$ cat src/rtl/thermo_pkg.sv
// Shared definitions for the thermostat display path: digit codes, segment
// patterns and the conversion FSM state type.
package thermo_pkg;

  localparam int MAX_TEMP_DEFAULT = 99;

  // Digit codes 0..9 carry their own value; two extra codes for blank and dash.
  typedef logic [3:0] digit_code_t;
  localparam digit_code_t CODE_BLANK = 4'd10;
  localparam digit_code_t CODE_DASH  = 4'd11;

  // Segment patterns, active-low, bit order {g,f,e,d,c,b,a}.
  localparam logic [6:0] SEG_0     = 7'b1000000;
  localparam logic [6:0] SEG_1     = 7'b1111001;
  localparam logic [6:0] SEG_2     = 7'b0100100;
  localparam logic [6:0] SEG_3     = 7'b0110000;
  localparam logic [6:0] SEG_4     = 7'b0011001;
  localparam logic [6:0] SEG_5     = 7'b0010010;
  localparam logic [6:0] SEG_6     = 7'b0000010;
  localparam logic [6:0] SEG_7     = 7'b1111000;
  localparam logic [6:0] SEG_8     = 7'b0000000;
  localparam logic [6:0] SEG_9     = 7'b0010000;
  localparam logic [6:0] SEG_BLANK = 7'b1111111;
  localparam logic [6:0] SEG_DASH  = 7'b0111111;

  typedef enum logic [1:0] {IDLE, CONV, LATCH} conv_state_t;
  typedef enum logic {SRC_CURRENT, SRC_CHANGED} src_t;

  function automatic logic [6:0] seg_decode(digit_code_t code);
    case (code)
      4'd0:       return SEG_0;
      4'd1:       return SEG_1;
      4'd2:       return SEG_2;
      4'd3:       return SEG_3;
      4'd4:       return SEG_4;
      4'd5:       return SEG_5;
      4'd6:       return SEG_6;
      4'd7:       return SEG_7;
      4'd8:       return SEG_8;
      4'd9:       return SEG_9;
      CODE_DASH:  return SEG_DASH;
      default:    return SEG_BLANK;
    endcase
  endfunction

endpackage

$ cat src/rtl/temp_display_driver_if.sv
// Temperature inputs and multiplexed 7-segment outputs of the display driver.
interface temp_display_driver_if;
  logic [7:0] CurrentTemp;
  logic [7:0] ChangedTemp;
  logic [3:0] an;
  logic [6:0] seg;
  logic       dp;

  modport master (output CurrentTemp, ChangedTemp, input an, seg, dp);
  modport slave  (input CurrentTemp, ChangedTemp, output an, seg, dp);
endinterface

$ cat src/rtl/bin2bcd_seq.sv
// Sequential 8-bit binary to 3-digit BCD converter (shift-add-3), one bit per
// cycle; bcd holds its value after done until the next start.
module bin2bcd_seq (
  input  logic        clk,
  input  logic        Reset_n,
  input  logic        start,
  input  logic [7:0]  bin,
  output logic        busy,
  output logic        done,
  output logic [11:0] bcd
);

  logic [7:0]  bin_sr;
  logic [11:0] bcd_sr;
  logic [2:0]  bit_cnt;
  logic [11:0] bcd_adj;
  logic [19:0] shifted;

  // NOTE: give every combinationally assigned signal a default before any
  // conditional update, otherwise synthesis infers a latch.
  always_comb begin
    bcd_adj = bcd_sr;
    for (int i = 0; i < 3; i++) begin
      if (bcd_sr[i*4 +: 4] >= 4'd5) bcd_adj[i*4 +: 4] = bcd_sr[i*4 +: 4] + 4'd3;
    end
    shifted = {bcd_adj, bin_sr} << 1;
  end

  // NOTE: clocked state uses non-blocking assignments so every register
  // samples pre-edge values regardless of statement order.
  always_ff @(posedge clk or negedge Reset_n) begin
    if (!Reset_n) begin
      bin_sr  <= '0;
      bcd_sr  <= '0;
      bit_cnt <= '0;
      busy    <= 1'b0;
      done    <= 1'b0;
    end else begin
      done <= 1'b0;
      if (start && !busy) begin
        bin_sr  <= bin;
        bcd_sr  <= '0;
        bit_cnt <= '0;
        busy    <= 1'b1;
      end else if (busy) begin
        bcd_sr  <= shifted[19:8];
        bin_sr  <= shifted[7:0];
        bit_cnt <= bit_cnt + 3'd1;
        if (bit_cnt == 3'd7) begin
          busy <= 1'b0;
          done <= 1'b1;
        end
      end
    end
  end

  assign bcd = bcd_sr;

endmodule

$ cat src/rtl/temp_display_driver.sv
// 4-digit multiplexed 7-segment driver: alternately converts the current and
// user-selected temperatures, then scans the four digits at a fixed rate.
module temp_display_driver
  import thermo_pkg::*;
#(
  parameter int REFRESH_DIV = 100000,
  parameter int MAX_TEMP    = MAX_TEMP_DEFAULT
) (
  input  logic                 clk,
  input  logic                 Reset_n,
  temp_display_driver_if.slave bus
);

  localparam int            CW      = $clog2(REFRESH_DIV);
  localparam logic [CW-1:0] CNT_MAX = CW'(REFRESH_DIV - 1);
  localparam logic [9:0]    MAX_VAL = 10'(MAX_TEMP);

  conv_state_t state, state_nxt;
  src_t        src;
  logic        start, busy, done;
  logic [7:0]  bin;
  logic [11:0] bcd;
  logic [9:0]  bcd_value;
  digit_code_t tens_code, ones_code;
  digit_code_t codes [4];

  logic [CW-1:0] refresh_cnt;
  logic [1:0]    digit_idx;
  logic [3:0]    an_q;
  logic [6:0]    seg_q;

  assign bin = (src == SRC_CURRENT) ? bus.CurrentTemp : bus.ChangedTemp;

  bin2bcd_seq u_bcd (
    .clk     (clk),
    .Reset_n (Reset_n),
    .start   (start),
    .bin     (bin),
    .busy    (busy),
    .done    (done),
    .bcd     (bcd)
  );

  always_ff @(posedge clk or negedge Reset_n) begin
    if (!Reset_n) state <= IDLE;
    else          state <= state_nxt;
  end

  always_comb begin
    state_nxt = state;
    start     = 1'b0;
    case (state)
      IDLE: begin
        start     = !busy;
        state_nxt = CONV;
      end
      CONV:    if (done) state_nxt = LATCH;
      LATCH:   state_nxt = IDLE;
      default: state_nxt = IDLE;
    endcase
  end

  // Range check uses the full BCD value; leading zero of a single digit blanks.
  always_comb begin
    bcd_value = 10'(bcd[11:8]) * 10'd100 + 10'(bcd[7:4]) * 10'd10 + 10'(bcd[3:0]);
    tens_code = digit_code_t'(bcd[7:4]);
    ones_code = digit_code_t'(bcd[3:0]);
    if (bcd_value > MAX_VAL) begin
      tens_code = CODE_DASH;
      ones_code = CODE_DASH;
    end else if (bcd[11:4] == 8'd0) begin
      tens_code = CODE_BLANK;
    end
  end

  // NOTE: the four digit codes are plain flops, so resetting them is cheap and
  // guarantees a blank display until the first conversion lands.
  always_ff @(posedge clk or negedge Reset_n) begin
    if (!Reset_n) begin
      src <= SRC_CURRENT;
      for (int i = 0; i < 4; i++) codes[i] <= CODE_BLANK;
    end else if (state == LATCH) begin
      if (src == SRC_CURRENT) begin
        codes[3] <= tens_code;
        codes[2] <= ones_code;
        src      <= SRC_CHANGED;
      end else begin
        codes[1] <= tens_code;
        codes[0] <= ones_code;
        src      <= SRC_CURRENT;
      end
    end
  end

  // Digit index walks 3->2->1->0 and wraps; an and seg follow it on one edge.
  always_ff @(posedge clk or negedge Reset_n) begin
    if (!Reset_n) begin
      refresh_cnt <= '0;
      digit_idx   <= 2'd3;
      an_q        <= 4'b1111;
      seg_q       <= SEG_BLANK;
    end else begin
      if (refresh_cnt == CNT_MAX) begin
        refresh_cnt <= '0;
        digit_idx   <= digit_idx - 2'd1;
      end else begin
        refresh_cnt <= refresh_cnt + CW'(1);
      end
      an_q  <= ~(4'b0001 << digit_idx);
      seg_q <= seg_decode(codes[digit_idx]);
    end
  end

  assign bus.an  = an_q;
  assign bus.seg = seg_q;
  assign bus.dp  = 1'b1;

endmodule

$ cat src/flat_wrapper.sv
// flat-port wrapper written by rule: the top's interface ports become plain ports
module temp_display_driver_flat import thermo_pkg::*;
#(
  parameter int REFRESH_DIV = 100000,
  parameter int MAX_TEMP    = MAX_TEMP_DEFAULT
)
  (clk, Reset_n, bus_CurrentTemp, bus_ChangedTemp, bus_an, bus_seg, bus_dp);
  temp_display_driver_if bus_i ();
  input  logic clk;
  input  logic Reset_n;
  input wire logic [$bits(bus_i.CurrentTemp)-1:0] bus_CurrentTemp;
  input wire logic [$bits(bus_i.ChangedTemp)-1:0] bus_ChangedTemp;
  output wire logic [$bits(bus_i.an)-1:0] bus_an;
  output wire logic [$bits(bus_i.seg)-1:0] bus_seg;
  output wire logic [$bits(bus_i.dp)-1:0] bus_dp;
  assign bus_i.CurrentTemp = bus_CurrentTemp;
  assign bus_i.ChangedTemp = bus_ChangedTemp;
  assign bus_an = bus_i.an;
  assign bus_seg = bus_i.seg;
  assign bus_dp = bus_i.dp;
  temp_display_driver #(.REFRESH_DIV(REFRESH_DIV), .MAX_TEMP(MAX_TEMP)) u_core (.clk(clk), .Reset_n(Reset_n), .bus(bus_i));
endmodule
$ cat config.mk
export PLATFORM = asap7
export DESIGN_NAME = temp_display_driver_flat
export DESIGN_NICKNAME = d
export VERILOG_FILES = /design/src/rtl/thermo_pkg.sv /design/src/rtl/temp_display_driver_if.sv /design/src/rtl/bin2bcd_seq.sv /design/src/rtl/temp_display_driver.sv /design/src/flat_wrapper.sv
export SDC_FILE = /design/constraint.sdc
export NUM_CORES = 1
export LEC_CHECK = 0
export BUFFER_PORTS_ARGS = -buffer_cell BUFx2_ASAP7_75t_R
export CAP_MARGIN = 15
export CORE_UTILIZATION = 40
export CORNER = TC
export CTS_CLUSTER_DIAMETER = 5
export DETAILED_ROUTE_END_ITERATION = 12
export HOLD_SLACK_MARGIN = 8.0
export PLACE_DENSITY = 0.7
export SYNTH_ARGS = -nofsm -noshare
export SYNTH_HDL_FRONTEND = slang
export SYNTH_SLANG_ARGS = --single-unit
$ cat constraint.sdc
# times in ps, capacitances in fF
create_clock -name clk -period 741 [get_ports clk]
set_input_delay 0 -clock clk [delete_from_list [all_inputs] [get_ports clk]]
set_output_delay 0 -clock clk [all_outputs]
set_load 0.5 [all_outputs]
* Word level (Yosys, flattened, before mapping)
Memories as Yosys holds them, arrays and structs flattened. A register that Yosys moved wholly into a read port is not among the register bits.
Index checks and enable logic that the tools add are counted.
** Operators by class
- $add $sub $neg :: 8
- Multiply operators :: 2
- $lt $le $gt $ge :: 5
- Equality and inequality tests :: 5
- Shift-type cells :: 1
- Multiplexer cells :: 27
- Bitwise gates (word level) :: 3
- Reduce and logical (&&, ||, !) cells :: 8
** Operators by type and width (number)
- $mux W4 :: 7
- $mux W12 :: 2
- $mux W8 :: 3
- $add A17 B1 Y17 const B :: 1
- $eq A17 B17 Y1 const B :: 1
- $mux W17 :: 1
- $ge A4 B3 Y1 const B :: 3
- $add A10 B4 Y10 :: 1
- $add A10 B8 Y10 :: 1
- $gt A10 B7 Y1 const B :: 1
- $mux W3 :: 3
- $add A4 B2 Y4 const B :: 2
- $bmux W4 S2 :: 1
- $logic_not A8 Y1 :: 1
- $mul A4 B5 Y8 const B :: 1
- $mux W1 :: 8
- $mul A4 B3 Y7 const B :: 1
- $not A4 Y4 :: 1
- $pmux W2 S2 :: 1
- $reduce_and A2 Y1 :: 2
- $shl A1 B2 Y4 const A :: 1
- $add A3 B1 Y3 const B :: 1
- $add A3 B2 Y3 const B :: 1
- $eq A3 B3 Y1 const B :: 1
- other kinds (12) :: 13
** Word-level totals
- Register bits after elaboration :: 67
- Memory bits (read-only) :: 112
- Bits of input ports :: 18
- Output and inout port bits :: 12
- Logic and storage cells :: 74
- Memories kept :: 1
** Memory list
- (name not given) :: words 16, bits a word 7, read ports 1, clocked after Yosys merged registers in 1, wr ports 0, line thermo_pkg.sv:30 : case (code)

* Logic depth before layout (Yosys ltp)
Gate-level depths: netlist (run 1).
- Depth after elaboration :: 5
- Depth in mapped cells :: 16
- Gate-level depth less buffers :: 13

* Hierarchy
Synthesis (run 1) repeated with hierarchy kept, for this count alone.
** Unflattened totals
- Cell total of the unflattened synthesis :: 537
- Area, all modules :: 74.387 um^2
** By module, submodules not included
- temp_display_driver :: times used 1, cells each 407, area an instance 54.835 um^2, sequential area each 18.575 um^2
- bin2bcd_seq :: times used 1, cells each 130, area an instance 19.552 um^2, sequential area each 9.477 um^2

* Worst setup path before layout (run 1)
Ideal clock, no wire load.
- Path kind :: flip-flop to flip-flop
- From :: register u_core.u_bcd.bcd_sr[4], in the netlist u_core.u_bcd.bcd[4]
- To :: register u_core.codes[0] (netlist bit)
- Library setup time :: 28.5 ps
- Data arrival time :: 528.6 ps
- Required time :: 712.5 ps
- Setup slack :: 183.9 ps
- Cell stages (with the launch flop) :: 17
- Path buffers :: 3
- Period minus slack after synthesis :: 557.1 ps
- Cell sequence :: DFFASRHQNx1 -> BUFx2 -> XOR2x2 -> FAx1 -> OR2x2 -> AOI21x1 -> INVx1 -> FAx1 -> INVx1 -> MAJx2 -> OR4x1 -> OA211x2 -> AND3x1 -> AND4x1 -> BUFx6f -> BUFx12f -> AOI22x1
** Between the ends
- Cells in the longest elaborated chain, start to end :: 5
- Elaborated cells between the ends (all ways) :: 7
- Those cells by class :: add/sub: 2; mul: 1; order compare: 1; mux: 2; reduce/logical: 1
** Ends and longest elaborated chain
- start, declared :: line bin2bcd_seq.sv:14 : logic [11:0] bcd_sr;
- start signal, assigned :: line bin2bcd_seq.sv:46 : bcd_sr <= shifted[19:8];
- $mul A4 B3 Y7 :: line temp_display_driver.sv:65 : bcd_value = 10'(bcd[11:8]) * 10'd100 + 10'(bcd[7:4]) * 10'd10 + 10'(bcd[3:0]);
- $add A10 B8 Y10 :: line temp_display_driver.sv:65
- $add A10 B4 Y10 :: line temp_display_driver.sv:65
- $gt A10 B7 Y1 :: line temp_display_driver.sv:68 : if (bcd_value > MAX_VAL) begin
- $mux W4 * :: line temp_display_driver.sv:68
- end, declared :: line temp_display_driver.sv:25 : digit_code_t codes [4];
Mark *: on every way between the ends. The rest lies on a longest branch, timed or not.
A chain may end at the register's enable or synchronous reset.

* Final worst setup path (run 1)
- From :: register u_core.u_bcd.bcd_sr[9], in the netlist u_core.u_bcd.bcd[9]
- To :: register u_core.codes[2] (netlist bit)
** Between the ends
- Cells in the longest elaborated chain, start to end :: 5
- Elaborated cells between the ends (all ways) :: 7
- Those cells by class :: add/sub: 2; mul: 1; order compare: 1; mux: 2; reduce/logical: 1
** Ends and longest elaborated chain (line)
- $mul A4 B5 Y8 :: temp_display_driver.sv:65
- $add A10 B8 Y10 :: temp_display_driver.sv:65
- $add A10 B4 Y10 :: temp_display_driver.sv:65
- $gt A10 B7 Y1 :: temp_display_driver.sv:68
- $mux W4 * :: temp_display_driver.sv:68
Marks and branches as above.

==> results.sh, run 1 <==
export IMPL_drtIter0Drc=115
export IMPL_synth_top_area_frac=0.413
export IMPL_antennaDiodeCount=0
export IMPL_synth_largest_area_cell="DFFASRHQNx1"
export IMPL_cts_resized=0
export IMPL_fin_nets=610
export IMPL_critPathSlowestCell="FAx1"
export IMPL_syn_inst=483
export IMPL_place_inst=651
export IMPL_layout_commonest_cell="TIEHIx1"
export IMPL_fin_util=0.467
export IMPL_critical_path_startpoint="u_core.u_bcd.bcd[9]"
export IMPL_min_period_over_period=0.848
export IMPL_grt_pass1_wl_um=1930
export IMPL_ys_flop_type="DFFASRHQNx1"
export IMPL_ys_seq_area_frac=0.413
export IMPL_power_mw=0.275
export IMPL_grt_pass1_vias=4312
export IMPL_tns_ps=0
export IMPL_ant_nets=0
export IMPL_synth_cell_types=40
export IMPL_setup_viol=0
export IMPL_grt_usage=0.0631
export IMPL_power_switching_mw=0.0849
export IMPL_synthTopCellsByArea="DFFASRHQNx1, AO21x1, NAND2x1, AND2x2, INVx1"
export IMPL_critPathLaunchType="register"
export IMPL_leakage_nw=57.7
export IMPL_slew_limit_headroom=0.192
export IMPL_clock_latency_ps=63
export IMPL_hp_class="in -> reg"
export IMPL_die_h_um=15.0
export IMPL_clkSlewWorstSetupHoldPaths_ps=23
export IMPL_p_sw_frac=0.308
export IMPL_critPathKind="reg -> reg"
export IMPL_port_buffers=28
export IMPL_wl_m2_um=443
export IMPL_rows=47
export IMPL_run_status="finished clean"
export IMPL_dp_hpwl_um=808
export IMPL_overflow=0
export IMPL_holdWs_ps=17.4
export IMPL_dieWidth_um=15.0
export IMPL_die_area_um2=226
export IMPL_cts_buffer_depth=2
export IMPL_vias_per_cell=6.54
export IMPL_drive_above_1_share=0.293
export IMPL_r2r_start="u_core.u_bcd.bcd[9]"
export IMPL_gp_congestion=0.540
export IMPL_final_cell_mix="TIEHIx1, DFFASRHQNx1, INVx1"
export IMPL_crit_chain="INVx1 > FAx1 > OR2x2 > AOI21x1 > INVx1 > FAx1 > XNOR2x2 > XNOR2x2 > OR5x1 > AND3x1 > AND4x1 > AO22x1"
export IMPL_core_area_um2=164
export IMPL_cts_made_buffers=9
export IMPL_finalWirelength_um=1110
export IMPL_synth_area_um2=68.0
export IMPL_min_from="bus_CurrentTemp[6]"
export IMPL_syn2layout_area_growth_pct=13.0
export IMPL_critical_path_arrival_ps=673
export IMPL_power_density_nw_per_um2=3580
export IMPL_ys_async_sr_fraction=1.00
export IMPL_cp_num_buf_inv=2
export IMPL_wl_m3_um=574
export IMPL_crit_fanout=16
export IMPL_pin_count=30
export IMPL_avgRoutedWirePerCell_um=1.62
export IMPL_htreeDepth=3
export IMPL_initial_core_util=0.413
export IMPL_tightest_slew_ps=259
export IMPL_irDropWorstVdd_mv=1.13
export IMPL_drv_slew=0
export IMPL_avgSynthCellArea_um2=0.141
export IMPL_firstDrtPassIters=4
export IMPL_num_vias=4492
export IMPL_fin_skew_ps=4.49
export IMPL_p_clk_frac=0.294
export IMPL_ys_ff_latch=74
export IMPL_wl_m4_um=80
export IMPL_drcViolationCount=0
export IMPL_finalHoldViolCount=0
export IMPL_clockRootBuffer="BUFx4"
export IMPL_power_frac_comb=0.256
export IMPL_grt_max_degree=73
export IMPL_finalCriticalPeriod_ps=629
export IMPL_num_fill_cells=816
export IMPL_rsz0062_at_grt="false"
export IMPL_cp_required_ps=785
export IMPL_cp_end_kind="register"
export IMPL_cts_tree="built"
export IMPL_seqPwrFrac=0.450
export IMPL_clock_fmax_ghz=1.59
export IMPL_cap_viol_max_count=0
export IMPL_slowest_delay_ps=98
export IMPL_ys_warn_count=1
export IMPL_instances_no_fill=687
export IMPL_p_int_mw=0.190
export IMPL_cp_top_family="simple AND/OR/NAND/NOR gates"
export IMPL_clock_sinks=74
worst reg2reg max path, stage by stage, from the launching register on:
cell and delay (ps):
DFFASRHQNx1 97, INVx1 45, FAx1 98, OR2x2 38, AOI21x1 14, INVx1 21
FAx1 36, XNOR2x2 45, XNOR2x2 29, OR5x1 21, AND3x1 24, AND4x1 93
AO22x1 49
layer usage:
metal / vias to the layer above / part of all wire / global-route usage
M1: 1753 / - / -
M2: 2555 / 0.40 / 0.143
M3: 170 / 0.52 / 0.130
M4: 14 / 0.072 / 0.0221
M5: 0 / 0.013 / 0.0121
M6: 0 / 0 / 0
M7: - / 0 / 0
path summary, 6_finish.rpt:
kind / end / slack (ps) / depth (start not counted)
min reg2reg: u_core.u_bcd.bcd[0] / 57 / 1
min in group asynchronous: u_core.bus.seg[5] / 19 / 7
max: u_core.codes[2] / 112 / 12
max in group asynchronous: u_core.codes[5] / 584 / 5
min: u_core.u_bcd.bin_sr[6] / 17 / 5
max reg2reg: u_core.codes[2] / 112 / 12
sequential cells by signal (all words and copies together), names as in the netlist:
signal                count
u_core.refresh_cnt       17
u_core.u_bcd.bit_cnt      3
u_core.bus.an             4
u_core.u_bcd.done         1
u_core.digit_idx          2
u_core.codes             16
u_core.state              2
u_core.u_bcd.bcd         12
u_core.u_bcd.busy         1
u_core.u_bcd.bin_sr       8
u_core.src                1
u_core.bus.seg            7
cells in the mapped netlist (5+ instances only):
library cell  count
DFFASRHQNx1      74
AOI22x1          13
AO32x1            5
NOR2x1           25
OA21x2           14
AND2x2           32
AO21x1           37
OR2x2            11
AND3x1           15
OAI22x1           7
OR3x1            22
XOR2x2            9
OA211x2          18
NAND2x1          37
AOI21x1          13
OR4x1             5
INVx1            56
AO22x1            5
AND4x1            5
XNOR2x2          15
BUFx2            23
OAI21x1          11
power groups by stage:
stage | sequential (mW) | combinational, mW | clock (mW)
CTS | 0.124 | 0.0708 | 0.0821
global route | 0.125 | 0.0752 | 0.0856
finish | 0.124 | 0.0705 | 0.0809
floorplan | 0.124 | 0.0567 | 0
global placement | 0.126 | 0.0678 | 0
detailed placement | 0.127 | 0.0691 | 0
timing repair:
action	CTS	global route
endpoints found under the hold margin	22	0
hold buffers	21	0
setup buffers	0	0
kinds of logic after synthesis:
family                     share of synthesized area
AOI/OAI and AO/OA                              0.216
adders and majority gates                     0.0129
xor gates and xnor gates                      0.0618
other                                       0.000643
DFF                                            0.413
buffers and inverters                         0.0774
and+or+nand+nor                                0.219
layout make-up:
class                   instances  area [um2]  area share
multi-input cells             320        34.6       0.451
flip-flops and latches         74        28.1       0.365
repair buffers                 52        3.83      0.0499
tie cells                      75        3.28      0.0427
well taps                      94        2.74      0.0357
inverters                      57        2.51      0.0326
clock buffers                  14        1.69      0.0220
clock inverters                 1      0.0875     0.00114
through the flow:
| stage | area (um2) | setup slack, ps |
|---|---|---|
| global placement | 73.5 | 127 |
| global route | 76.8 | 86.4 |
| detailed placement | 73.5 | 116 |
| floorplan | 71.2 | 184 |
| finish | 76.8 | 112 |
| CTS | 76.8 | 114 |
Note: power is estimated with default switching activity, not from simulation.
==> run 2, diff against run 1 <==
- ABC_AREA: default -> 1
- clock period: 741 -> 610 ps (I/O delays scaled with it)
==> run 2 against run 1 <==
  * Final area rose by 3.6%
  * First-iteration DRC count rose by 5.2%
  * Clock power rose by 22%
  * Die area rose by 0.63%
  * Power rose by 12%
  * Critical path depth rose by 1
  * Flip-flop and latch count did not move
  * Register-to-register slack got worse by 39 ps
  * Sequential share of layout area fell by 1.3 points
  * Via count rose by 1.8%
  * Clock skew fell by 0.16 ps
  * Critical path type unchanged
  * Critical endpoint is now u_core.codes[4]
  * Largest power group unchanged
  * Highest routed layer is now M7
==> results.sh, run 2 <==
export IMPL_run_status="finished clean"
export IMPL_fin_skew_ps=4.33
export IMPL_layout_commonest_cell="INVx1"
export IMPL_cts_resized=0
export IMPL_wl_m4_um=84
export IMPL_drcViolationCount=0
export IMPL_overflow=0
export IMPL_rsz0062_at_grt="false"
export IMPL_multi_input_area_um2=34.0
export IMPL_min_period_over_period=0.880
export IMPL_clkSlewWorstSetupHoldPaths_ps=23
export IMPL_synthTopCellsByCount="INVx1, DFFASRHQNx1, NOR2x1"
export IMPL_synth_most_common_cell="INVx1"
export IMPL_dp_hpwl_um=851
export IMPL_tightest_slew_ps=178
export IMPL_rows=48
export IMPL_seqCellArea_um2=28.1
export IMPL_place_inst=683
export IMPL_num_fill_cells=804
export IMPL_clockRootBuffer="BUFx4"
export IMPL_fin_nets=654
export IMPL_initial_core_util=0.406
export IMPL_ys_ff_latch=74
export IMPL_tns_ps=0
export IMPL_port_buffers=28
export IMPL_grt_max_degree=39
export IMPL_instances_no_fill=734
export IMPL_cts_tree="built"
export IMPL_wl_m2_um=415
export IMPL_final_cell_mix="INVx1, TIEHIx1, DFFASRHQNx1"
export IMPL_fin_util=0.472
export IMPL_syn2layout_area_growth_pct=16.2
export IMPL_finalCriticalPeriod_ps=537
export IMPL_finalHoldViolCount=0
export IMPL_syn_inst=498
export IMPL_largest_reg_flops=17
export IMPL_dpl_cell_area_um2=75.2
export IMPL_slew_limit_headroom=0.442
export IMPL_die_h_um=15.1
export IMPL_avgRoutedWirePerCell_um=1.57
export IMPL_cts_made_buffers=9
export IMPL_synth_area_um2=68.5
export IMPL_ys_seq_area_frac=0.410
export IMPL_critical_path_arrival_ps=580
export IMPL_power_mw=0.309
export IMPL_largest_register="u_core.refresh_cnt"
export IMPL_pin_count=30
export IMPL_synth_top_area_frac=0.410
export IMPL_slowest_delay_ps=90
export IMPL_gp_congestion=0.580
export IMPL_cp_end_kind="register"
export IMPL_finalWirelength_um=1150
export IMPL_core_area_um2=169
export IMPL_drtIter0Drc=121
export IMPL_grt_usage=0.0664
export IMPL_num_vias=4573
export IMPL_clock_latency_ps=64
export IMPL_cts_buffer_depth=2
export IMPL_crit_fanout=6
export IMPL_critPathLaunchType="register"
export IMPL_critPathSlowestCell="DFFASRHQNx1"
export IMPL_synth_cell_types=38
export IMPL_drv_slew=0
export IMPL_finalWorstSetupSlack_ps=73.5
export IMPL_crit_chain="XOR2x2 > FAx1 > XNOR2x2 > NOR2x1 > NOR2x1 > FAx1 > INVx1 > NOR3x1 > OAI21x1 > XOR2x2 > NAND3x2 > NOR3x1 > AOI21x1"
export IMPL_clock_sinks=74
export IMPL_cp_num_buf_inv=1
export IMPL_irDropWorstVdd_mv=1.37
export IMPL_dp_slack_ps=73.9
export IMPL_cp_top_family="XOR/XNOR gates"
export IMPL_wl_m3_um=604
export IMPL_hp_class="in -> reg"
export IMPL_antennaDiodeCount=0
export IMPL_synth_largest_area_cell="DFFASRHQNx1"
export IMPL_grt_pass1_vias=4471
export IMPL_drive_above_1_share=0.260
export IMPL_grt_pass1_wl_um=1980
export IMPL_clock_fmax_ghz=1.86
export IMPL_avgSynthCellArea_um2=0.138
export IMPL_cap_viol_max_count=0
export IMPL_dieWidth_um=15.1
export IMPL_ant_nets=0
export IMPL_cp_required_ps=653
export IMPL_htreeDepth=3
export IMPL_die_area_um2=228
export IMPL_power_density_nw_per_um2=3880
export IMPL_ys_warn_count=1
export IMPL_ys_flop_type="DFFASRHQNx1"
export IMPL_vias_per_cell=6.23
export IMPL_holdWs_ps=14.1
export IMPL_leakage_nw=59.1
export IMPL_critPathKind="reg -> reg"
export IMPL_fin_area_um2=79.6
export IMPL_ys_async_sr_fraction=1.00
export IMPL_setup_viol=0
export IMPL_synthTopCellsByArea="DFFASRHQNx1, NOR2x1, INVx1, XOR2x2, AOI21x1"
export IMPL_firstDrtPassIters=4
## run 2: cell count changes after synthesis, moves of 14 or more
cell	previous run	this run
OR3x1	22	4
NAND2x1	37	21
AND2x2	32	18
OA211x2	18	3
AOI21x1	13	29
INVx1	56	92
NOR2x1	25	57
## run 2: final timing paths
kind                       slack (ps)  cells after the start                endpoint                  start
max                                73                     13         u_core.codes[4]    u_core.u_bcd.bcd[6]
min                                14                      5  u_core.u_bcd.bin_sr[0]     bus_ChangedTemp[0]
max reg2reg                        73                     13         u_core.codes[4]    u_core.u_bcd.bcd[6]
min reg2reg                        55                      0   u_core.refresh_cnt[0]  u_core.refresh_cnt[0]
max in group asynchronous         504                      5         u_core.codes[1]                Reset_n
min in group asynchronous          20                      5         u_core.codes[2]                Reset_n
## run 2: kinds of logic (layout without fill, tap and decap cells)
group                      Yosys count  in the layout  share of synthesized area
DFF                                 74             74                      0.410
AOI/OAI and AO/OA                  117            117                      0.191
other                                1             75                   0.000639
buffers and inverters              121            187                     0.0933
xor gates and xnor gates            31             31                     0.0730
and+or+nand+nor                    150            150                      0.222
adders and majority gates            4              4                     0.0109
## run 2: power by group
part / total, mW / internal, mW / switching (mW)
Clock: 0.0987 / 0.0481 / 0.0506
Combinational: 0.0767 / 0.0356 / 0.0410
Sequential: 0.133 / 0.128 / 0.00505
Total: 0.309 / 0.212 / 0.0967
## run 2: area by class of cell
class | instances | share of cell area
multi-input cells | 302 | 0.427
tie cells | 75 | 0.0412
repair buffers | 67 | 0.0621
inverters | 104 | 0.0594
flip-flops and latches | 74 | 0.352
well taps | 96 | 0.0352
clock buffers | 13 | 0.0194
clock inverters | 3 | 0.00311
## run 2: routing by layer
metal,up-vias,share of wire,track usage
M1,1777,-,-
M2,2536,0.36,0.139
M3,216,0.52,0.138
M4,38,0.073,0.0184
M5,2,0.037,0.0266
M6,4,0,0
M7,-,0.0043,0.00226
## run 2: worst min-delay path: cells and delay by family
family,cells,cell delay (ps)
AOI/OAI and AO/OA,1,24
and+or+nand+nor,1,21
buffers and inverters,3,49
## run 2: what timing repair did
action                    in CTS  in global routing
setup buffers                  0                  0
hold buffers                  35                  0
hold endpoints to repair      44                  0
